--- src/rtl/fir_arbiter.sv ---
// fir_arbiter: two-channel round-robin front end for a single shared FIR engine.
// Takes one sample at a time, launches the engine with a one-cycle start pulse,
// waits ENG_LAT cycles and returns the result tagged with its owning channel.
module fir_arbiter #(
   parameter int DW      = 16,
   parameter int ENG_LAT = 8
) (
   input  logic          clk,
   input  logic          rst_n,
   input  logic          s0_valid,
   input  logic [DW-1:0] s0_data,
   output logic          s0_ready,
   input  logic          s1_valid,
   input  logic [DW-1:0] s1_data,
   output logic          s1_ready,
   input  logic [1:0]    ch_en,
   output logic          eng_start,
   output logic [DW-1:0] eng_x,
   input  logic [DW-1:0] eng_y,
   output logic          m_valid,
   output logic          m_ch,
   output logic [DW-1:0] m_data,
   output logic          busy
);

   typedef enum logic [1:0] {IDLE, START, WAIT} state_t;

   state_t        state;
   logic [7:0]    cnt;
   logic          last_grant;
   logic          pend_ch;
   logic          c0, c1, gnt, hs;
   logic [DW-1:0] sel_data;

   // Candidates exist only in IDLE; on a tie the channel not served last wins.
   always_comb begin
      c0       = (state == IDLE) & s0_valid & ch_en[0];
      c1       = (state == IDLE) & s1_valid & ch_en[1];
      gnt      = (c0 & c1) ? ~last_grant : c1;
      s0_ready = c0 & ~gnt;
      s1_ready = c1 & gnt;
      hs       = c0 | c1;
      sel_data = gnt ? s1_data : s0_data;
      busy     = (state != IDLE);
   end

   // Sequencer: accept, pulse the engine, count down its latency, emit the result.
   always_ff @(posedge clk or negedge rst_n) begin
      if (!rst_n) begin
         state      <= IDLE;
         cnt        <= '0;
         last_grant <= 1'b1;
         pend_ch    <= 1'b0;
         eng_start  <= 1'b0;
         eng_x      <= '0;
         m_valid    <= 1'b0;
         m_ch       <= 1'b0;
         m_data     <= '0;
      end else begin
         eng_start <= 1'b0;
         m_valid   <= 1'b0;
         case (state)
            IDLE: begin
               if (hs) begin
                  eng_x      <= sel_data;
                  pend_ch    <= gnt;
                  last_grant <= gnt;
                  eng_start  <= 1'b1;
                  state      <= START;
               end
            end
            START: begin
               cnt   <= 8'(ENG_LAT - 1);
               state <= WAIT;
            end
            WAIT: begin
               if (cnt == 8'd0) begin
                  // eng_y is valid in this cycle; pass it through untouched
                  m_data  <= eng_y;
                  m_ch    <= pend_ch;
                  m_valid <= 1'b1;
                  state   <= IDLE;
               end else begin
                  cnt <= cnt - 8'd1;
               end
            end
            default: state <= IDLE;
         endcase
      end
   end

endmodule

--- config.mk ---
export PLATFORM = ihp-sg13g2
export DESIGN_NAME = fir_arbiter
export DESIGN_NICKNAME = d
export VERILOG_FILES = /design/src/rtl/fir_arbiter.sv
export SDC_FILE = /design/constraint.sdc
export NUM_CORES = 1
export LEC_CHECK = 0
export BUFFER_PORTS_ARGS = -buffer_cell sg13g2_buf_2
export CORE_MARGIN = 22
export CORE_UTILIZATION = 34
export CTS_BUF_LIST = sg13g2_buf_4 sg13g2_buf_8 sg13g2_buf_16
export CTS_CLUSTER_DIAMETER = 30
export DETAILED_ROUTE_END_ITERATION = 16
export GPL_TIMING_DRIVEN = 1
export PLACE_DENSITY = 0.63
export SLEW_MARGIN = 20
export SYNTH_ARGS = -nofsm -noshare
export SYNTH_HDL_FRONTEND = slang
export SYNTH_SLANG_ARGS = --single-unit
export TNS_END_PERCENT = 20
--- constraint.sdc ---
create_clock -name clk -period 3.2 [get_ports clk]
set_input_delay 0.48 -clock clk [delete_from_list [all_inputs] [get_ports clk]]
set_output_delay 0.48 -clock clk [all_outputs]
set_load 0.02 [all_outputs]
==> results_dict.tcl, run 1 <==
set metrics [dict create \
    p_clk_frac 0.120 \
    start_util 0.3490 \
    dpl_worst_slack_ns 1.776 \
    final_common_cell "buf_2" \
    worst_pin_slew_ns 0.2359 \
    nWellTaps 0 \
    p_comb_frac 0.262 \
    holdPathEnd "cnt[3]" \
    grt_pass1_vias 1764 \
    reg2reg_from "cnt[2]" \
    reg2reg_depth 5 \
    synth_top_cell_area_share 0.6207 \
    arrival_ns 1.08 \
    maxCapViolations 0 \
    crit_buf_inv 1 \
    synth.avg_cell_area_sq_um 20.28 \
    design_area_sq_mm 0.004721 \
    yosysWarnings 1 \
    vias 1665 \
    irDropWorstVdd_v 0.002564 \
    switchingPower_w 0.0004627 \
    num_rows 27 \
    clkSinkCount 47 \
    yosys.area.top_type "dfrbpq_1" \
    avgRoutedWirePerCell_um 26.91 \
    postCtsSetupRepairBufs 0 \
    cpLargestDelayFamily "simple AND/OR/NAND/NOR gates" \
    drt_pass1_iterations 4 \
    syn_nets 237 \
    drtIter0Drc 37 \
    worstPathMaxFanout 7 \
    tns_ns 0 \
    post_synth_num_cell_types 27 \
    nets 349 \
    n_antenna_cell 0 \
    clk_pin_slew_worst_paths_ns 0.04 \
    maxSlewHeadroom 0.9059 \
    timing.final.ws_setup_ns 1.636 \
    htreeDepth 3 \
    pwr-share-seq 0.618 \
    max_stage_delay_ns 0.27 \
    power_density_mw_per_mm2 389.7 \
    antenna_found_initial 0 \
    crit_path_cell_trace "nor2_1 > and4_1 > buf_2" \
    p_int_w 0.001377 \
    holdCritStartpoint "cnt[3]" \
    area_delta_synth_final_pct 27.24 \
    die_h_um 148.5 \
    whs_path_depth 1 \
    cts_hold_buf 0 \
    critPathCaptureType "primary output" \
    timing.final.crit_share 0.4888 \
    overflow 0 \
    rrSetupSlack_ns 1.81 \
    path_class "reg -> out" \
    netlist_instances 183 \
    crit_required_ns 2.72 \
    min_period_ns 1.564 \
    postPlaceCellArea_sq_mm 0.004585 \
    die_area_sq_mm 0.02204 \
    synthTopCellsByArea "dfrbpq_1 (62%), o21ai_1 (6.8%), a22oi_1 (5.8%), mux2_1 (4.9%), mux2_2 (3.8%)" \
    r2r_end "m_data[5]" \
    setup_violations 0 \
    clk_latency_ns 0.22 \
    numCtsBuffers 9 \
    cts_tree "built" \
    ys_seq_area_frac 0.6207 \
    power.share.switching 0.2514 \
    numPortBuffers 91 \
    p_leak_nw 391.8 \
    rsz0062_at_grt "false" \
    clockRootBuffer "buf_4" \
    via_per_inst 5.663 \
    drv_fanout 0 \
    ios 92 \
    synth_seq_cells 47 \
    grt_pass1_wl_um 11840 \
    fmax_ghz 0.6393 \
    gp_congestion 0.5705 \
    core_sq_mm 0.01063 \
    outcome "complete, no violations" \
    hold_violations 0 \
    cts_resized 0 \
    place_hpwl_um 6611 \
    drv_slew 0 \
    hp-class "reg -> reg" \
    drc 0 \
    drive_above_1_share 0.3810 \
    die_w_um 148.5 \
    startpoint_type "flip-flop" \
    grt_util_all_layers 0.04928 \
    final_cell_mix "buf_2 (91), dfrbpq_1 (47), o21ai_1 (28)" \
    grt_max_degree 9 \
    final_antenna_net_count 0 \
    wl_um 7911 \
    skew_ns 0.003906 \
    netlist_area_sq_mm 0.003710 \
    clock_path_buffers 2 \
    critical_path.slowest_cell "and4_1" \
]
## power groups by stage
stage	Combinational, W	Clock (W)	Sequential, W
after floorplan	0.000189	0	0.00122
after global placement	0.000489	0	0.00114
after detailed placement	0.000493	0	0.00115
after CTS	0.000494	0.000231	0.00114
after global routing	0.000533	0.000249	0.00115
final	0.000482	0.000221	0.00114
## cell type report
cell class | count | area, sq um
Inverter | 22 | 119.8
Multi-Input combinational cell | 106 | 1207
Fill cell | 654 | 5910
Sequential cell | 47 | 2302
Clock buffer | 9 | 130.6
Timing Repair Buffer | 109 | 956.2
Clock inverter | 1 | 5.443
## worst max-delay path by stage
stage / start / endpoint / slack (ns) / cells after the start
after detailed placement: ch_en[0] / s1_ready / 1.78 / 4
after global placement: ch_en[1] / s0_ready / 1.80 / 4
final: state[1] / s0_ready / 1.64 / 3
after global routing: state[1] / s0_ready / 1.49 / 3
after floorplan: ch_en[0] / s1_ready / 1.70 / 4
after CTS: state[1] / s0_ready / 1.61 / 3
## registers in the layout (all words and copies together), names as in the netlist
name and flops:
m_ch 1, pend_ch 1, cnt 8, eng_x 16
last_grant 1, state 2, m_valid 1, m_data 16
eng_start 1
## through the flow
step           total power (W)  hold slack [ns]  cells  utilization
2_1_floorplan         0.001413           0.2663    183            -
3_3_place_gp          0.001633           0.2851    284       0.4313
3_5_place_dp          0.001641           0.2881    284       0.4313
6_report              0.001840           0.2985    294       0.4441
4_1_cts               0.001864           0.3024    294       0.4441
5_1_grt               0.001935           0.3163    294       0.4441
## Yosys cell counts, drive strengths merged
library cell	number
dfrbpq	47
o21ai	28
inv	22
a22oi	20
mux2	17
buf	8
nand3	8
nor2	7
nand2	6
nand2b	3
nand3b	3
and4	2
nor3	2
or3	2
or4	2
a21o	1
a21oi	1
and2	1
and3	1
nor4	1
or2	1
## metal layers
layer / wire length [um] / part of all wire / GRT usage / vias to the layer above
Metal1: - / - / - / 907
Metal2: 4143 / 0.52 / 0.1160 / 733
Metal3: 3689 / 0.47 / 0.08467 / 25
Metal4: 78 / 0.0099 / 0 / 0
Metal5: 0 / 0 / 0 / -
## cell families (layout without fill, tap and decap cells)
| family | count (synthesis) | count (layout) | synth area share |
|---|---|---|---|
| AND/OR/NAND/NOR | 39 | 39 | 0.1056 |
| flip-flops | 47 | 47 | 0.6207 |
| AO/OA/AOI/OAI | 50 | 50 | 0.1328 |
| multiplexers | 17 | 17 | 0.08657 |
| buffers and inverters | 30 | 141 | 0.05429 |
(Power assumes the default switching activity.)
==> run 2: changes to the inputs <==
==> constraint.sdc (replaced) <==
create_clock -name clk -period 1.53 [get_ports clk]
set_input_delay 0.2295 -clock clk [delete_from_list [all_inputs] [get_ports clk]]
set_output_delay 0.2295 -clock clk [all_outputs]
set_load 0.02 [all_outputs]
==> results_dict.tcl, run 2 (synthesis gave the netlist of run 1 again) <==
set metrics [dict create \
    outcome "complete, no violations" \
    metal3_usage 0.08419 \
    grt_max_degree 9 \
    n_antenna_cell 0 \
    busiest_layer "Metal2" \
    holdWs_ns 0.1875 \
    place_hpwl_um 6618 \
    skew_ns 0.004909 \
    numCtsBuffers 9 \
    die_area_sq_mm 0.02204 \
    reg_top3 "eng_x x16, m_data x16, cnt x8" \
    antenna_found_initial 0 \
    core_sq_mm 0.01063 \
    path_class "reg -> out" \
    worstPathMaxFanout 8 \
    gr-usage-metal4 0.0008482 \
    n_fill_cell 633 \
    clock_path_buffers 2 \
    avgRoutedWirePerCell_um 27.05 \
    multi_input_area_sq_mm 0.001207 \
    grt_pass1_vias 1836 \
    ios 92 \
    clockRootBuffer "buf_4" \
    final_antenna_net_count 0 \
    rsz0062_at_grt "false" \
    hp-class "in -> reg" \
    die_w_um 148.5 \
    fmax_ghz 0.7346 \
    grt_util_all_layers 0.05011 \
    drv_fanout 0 \
    clk_latency_ns 0.23 \
    via_per_inst 5.742 \
    worst_pin_slew_ns 0.2180 \
    area_delta_synth_final_pct 28.61 \
    cts_hold_buf 0 \
    irDropWorstVdd_v 0.003582 \
    critPathCaptureType "primary output" \
    setup_violations 0 \
    overflow 0 \
    die_h_um 148.5 \
    htreeDepth 3 \
    timing.final.crit_share 0.8897 \
    numPortBuffers 91 \
    drv_slew 0 \
    clkSinkCount 47 \
    drtIter0Drc 50 \
    arrival_ns 1.13 \
    cts_resized 0 \
    final_cell_mix "buf_2 (94), dfrbpq_1 (47), o21ai_1 (28)" \
    p_leak_nw 393.5 \
    nets 353 \
    drive_above_1_share 0.3893 \
    crit_required_ns 1.30 \
    min_period_ns 1.361 \
    tns_ns 0 \
    nWellTaps 0 \
    num_rows 27 \
    postCtsSetupRepairBufs 0 \
    gp_congestion 0.5825 \
    final_common_cell "buf_2" \
    hold_violations 0 \
    vias 1711 \
    drc 0 \
    start_util 0.3490 \
    startpoint_type "flip-flop" \
    seq_area_sq_mm 0.002302 \
    drt_pass1_iterations 4 \
    wl_um 8062 \
    grt_pass1_wl_um 11890 \
    maxCapViolations 0 \
    grtUsagemetal2 0.1196 \
    power_density_mw_per_mm2 811.8 \
    maxSlewHeadroom 0.9131 \
    clk_pin_slew_worst_paths_ns 0.05 \
    cts_tree "built" \
]
==> run 2: critical path, cell delays in order (launching register included) <==
cell,delay (ns)
dfrbpq_1,0.23
nor2_1,0.13
and4_1,0.30
buf_8,0.13
buf_2,0.10
==> run 2: path summary, 6_finish.rpt <==
check | startpoint | end | slack (ns) | cells past startpoint
setup / recovery | state[1] | s1_ready | 0.17 | 4
hold / removal | eng_y[9] | m_data[9] | 0.19 | 2
setup reg to reg | cnt[0] | m_data[2] | 0.20 | 5
hold reg to reg | cnt[7] | cnt[7] | 0.30 | 2
max in group asynchronous | rst_n | m_data[0] | 0.85 | 3
min in group asynchronous | rst_n | eng_x[3] | 0.24 | 1
==> run 2: per-stage QoR <==
step / area (sq um) / setup WS, ns / utilization / instances / power (W)
floorplan: 3710 / 0.2696 / - / 183 / 0.002955
detailed placement: 4636 / 0.1968 / 0.4361 / 288 / 0.003446
global placement: 4636 / 0.2509 / 0.4361 / 288 / 0.003430
global route: 4772 / 0.06064 / 0.4489 / 298 / 0.004063
CTS: 4772 / 0.1444 / 0.4489 / 298 / 0.003918
finish: 4772 / 0.1687 / 0.4489 / 298 / 0.003874
==> run 2: layer usage <==
| layer | vias to the layer above | routed length, um |
|---|---|---|
| Metal1 | 916 | - |
| Metal2 | 777 | 4229 |
| Metal3 | 16 | 3765 |
| Metal4 | 2 | 61 |
| Metal5 | - | 5 |
==> run 2: where the power goes <==
group          switching (W)  total, W  internal (W)
clock network       0.000255  0.000473      0.000218
logic               0.000579   0.00103      0.000447
registers           0.000147   0.00238       0.00223
total               0.000981   0.00387       0.00289
==> run 2: cell type report <==
type	instances	share of cell area
Clock buffer	9	0.02738
Clock inverter	1	0.001141
Inverter	22	0.02509
Multi-Input combinational cell	106	0.2529
Sequential cell	47	0.4825
Timing Repair Buffer	113	0.2110
==> run 3: changes to the inputs <==
--- a/config.mk
+++ b/config.mk
@@ -5,14 +5,15 @@
 export SDC_FILE = /design/constraint.sdc
 export NUM_CORES = 1
 export LEC_CHECK = 0
+export ABC_AREA = 1
 export BUFFER_PORTS_ARGS = -buffer_cell sg13g2_buf_2
 export CORE_MARGIN = 22
 export CORE_UTILIZATION = 34
 export CTS_BUF_LIST = sg13g2_buf_4 sg13g2_buf_8 sg13g2_buf_16
-export CTS_CLUSTER_DIAMETER = 30
+export CTS_CLUSTER_DIAMETER = 80
 export DETAILED_ROUTE_END_ITERATION = 16
 export GPL_TIMING_DRIVEN = 1
-export PLACE_DENSITY = 0.63
+export PLACE_DENSITY = 0.62
 export SLEW_MARGIN = 20
 export SYNTH_ARGS = -nofsm -noshare
 export SYNTH_HDL_FRONTEND = slang
==> results_dict.tcl, run 3 <==
set metrics [dict create \
    outcome "complete, no violations" \
    core_sq_mm 0.01073 \
    reg2reg_depth 8 \
    yosys.area.top_type "dfrbpq_1" \
    n_antenna_cell 0 \
    utilization 0.4566 \
    drt_pass1_iterations 4 \
    crit_required_ns 1.30 \
    vias 1779 \
    ys_seq_area_frac 0.6098 \
    skew_ns 0.003682 \
    reg_top3 "eng_x x16, m_data x16, cnt x8" \
    grt_pass1_wl_um 12100 \
    die_area_sq_mm 0.02231 \
    final_common_cell "buf_2" \
    synth.mux.area_fraction 0 \
    final_cell_mix "buf_2 (93), nand2_1 (77), dfrbpq_1 (47)" \
    die_w_um 149.4 \
    cts_tree "built" \
    cts_hold_buf 0 \
    ios 92 \
    drtIter0Drc 38 \
    critPathCaptureType "primary output" \
    numPortBuffers 91 \
    netlist_area_sq_mm 0.003776 \
    p_int_w 0.003242 \
    power.share.switching 0.2814 \
    pwr-share-seq 0.588 \
    hp-class "in -> reg" \
    synthTopCellsByArea "dfrbpq_1 (61%), nand2_1 (15%), nand3_1 (5.3%), o21ai_1 (5.0%), inv_1 (4.9%)" \
    worstPathMaxFanout 7 \
    grt_util_all_layers 0.05021 \
    place_hpwl_um 6695 \
    power.total_w 0.004512 \
    p_clk_frac 0.103 \
    seq_area_sq_mm 0.002302 \
    power_density_mw_per_mm2 921.1 \
    drive_above_1_share 0.3109 \
    path_class "reg -> out" \
    via_per_inst 4.983 \
    netlist_instances 232 \
    drc 0 \
    p_leak_nw 385.3 \
    gp_congestion 0.5350 \
    ys.flop_type "dfrbpq_1" \
    die_h_um 149.4 \
    arrival_ns 1.16 \
    syn_nets 286 \
    synth-simple-area-share 0.2412 \
    startpoint_type "flip-flop" \
    antenna_found_initial 0 \
    num_rows 27 \
    htreeDepth 3 \
    synth_xor_area_frac 0.01153 \
    worst_pin_slew_ns 0.2372 \
    clock_path_buffers 2 \
    avgRoutedWirePerCell_um 22.59 \
    timing.final.ws_setup_ns 0.1436 \
    irDropWorstVdd_v 0.006179 \
    switchingPower_w 0.001270 \
    n_fill_cell 678 \
    tns_ns 0 \
    clkSinkCount 47 \
    netlist_top_cells_count "nand2_1 (77), dfrbpq_1 (47), inv_1 (34), nand3_1 (22), o21ai_1 (21)" \
    post_synth_num_cell_types 20 \
    overflow 0 \
    area_delta_synth_final_pct 29.75 \
    grt_max_degree 9 \
    clockRootBuffer "buf_4" \
    clk_pin_slew_worst_paths_ns 0.05 \
    setup_violations 0 \
    numCtsBuffers 9 \
    clk_latency_ns 0.22 \
    wl_um 8066 \
    fmax_ghz 0.7213 \
    maxSlewHeadroom 0.9054 \
    nWellTaps 0 \
    maxCapViolations 0 \
    drv_fanout 0 \
    synth.avg_cell_area_sq_um 16.27 \
    synth_top_cell_area_share 0.6098 \
    drv_slew 0 \
    multi_input_area_sq_mm 0.001214 \
    nets 412 \
    start_util 0.3519 \
    rsz0062_at_grt "false" \
    p_comb_frac 0.309 \
    synth_comb_area_leader "simple AND/OR/NAND/NOR gates" \
    final_antenna_net_count 0 \
    timing.final.crit_share 0.9062 \
    grt_pass1_vias 1947 \
    synth_seq_cells 47 \
    synth.most_common_cell "nand2_1" \
    min_period_ns 1.386 \
    whs_path_depth 3 \
    synth_compound_area_frac 0.06868 \
    hold_violations 0 \
    yosysWarnings 1 \
    dpl_worst_slack_ns 0.2635 \
]
run 3: final cells by class:
class	instances	share of cell area
Sequential cell	47	0.4700
Multi-Input combinational cell	144	0.2478
Timing Repair Buffer	121	0.2152
Inverter	35	0.03926
Clock buffer	9	0.02667
Clock inverter	1	0.001111
run 3: path summary, 6_finish.rpt:
kind,from,endpoint,slack [ns]
min in group asynchronous,rst_n,m_data[9],0.25
min,eng_y[9],m_data[9],0.18
min reg2reg,m_data[7],m_data[7],0.29
max reg2reg,cnt[0],m_data[14],0.25
max in group asynchronous,rst_n,m_data[1],0.85
max,state[0],s1_ready,0.14
run 3: cell families (layout without fill, tap and decap cells):
group                     Yosys count  after routing
and+or+nand+nor                   114            114
DFF                                47             47
buffers and inverters              41            166
AOI/OAI and AO/OA                  27             27
xor gates and xnor gates            3              3
run 3: routing by layer:
layer | global-route usage | share of wire | wire, um | vias up
Metal2 | 0.1167 | 0.51 | 4105 | 754
Metal4 | 0 | 0.0042 | 34 | 0
Metal5 | 0 | 0 | 0 | -
Metal3 | 0.08735 | 0.49 | 3926 | 6
Metal1 | - | - | - | 1019
run 3: worst max-delay path, cell delays in order (launching register included):
cell      delay (ns)
dfrbpq_1        0.18
inv_1           0.07
nand4_1         0.12
buf_2           0.11
nor2_2          0.15
buf_1           0.17
buf_2           0.13
run 3: stage by stage:
stage	instance area, sq um	hold slack, ns	instances
2_1_floorplan	3776	0.2763	232
3_3_place_gp	4696	0.2769	338
4_1_cts	4832	0.1617	348
6_report	4899	0.1769	357
3_5_place_dp	4696	0.2830	338
5_1_grt	4899	0.1536	357
run 3: what timing repair did:
| action | 4_1_cts | 5_1_grt |
|---|---|---|
| endpoints found under the setup margin | 0 | 2 |
| resized for setup | 0 | 0 |
| setup buffers | 0 | 9 |
| hold endpoints to repair | 0 | 0 |
run 3: power by group through the flow:
stage	Sequential, W	Combinational (W)	Clock, W
after detailed placement	0.00268	0.00141	0
after global placement	0.00268	0.00138	0
after global routing	0.00270	0.00156	0.000532
after CTS	0.00266	0.00140	0.000489
final	0.00265	0.00139	0.000464
after floorplan	0.00289	0.000576	0
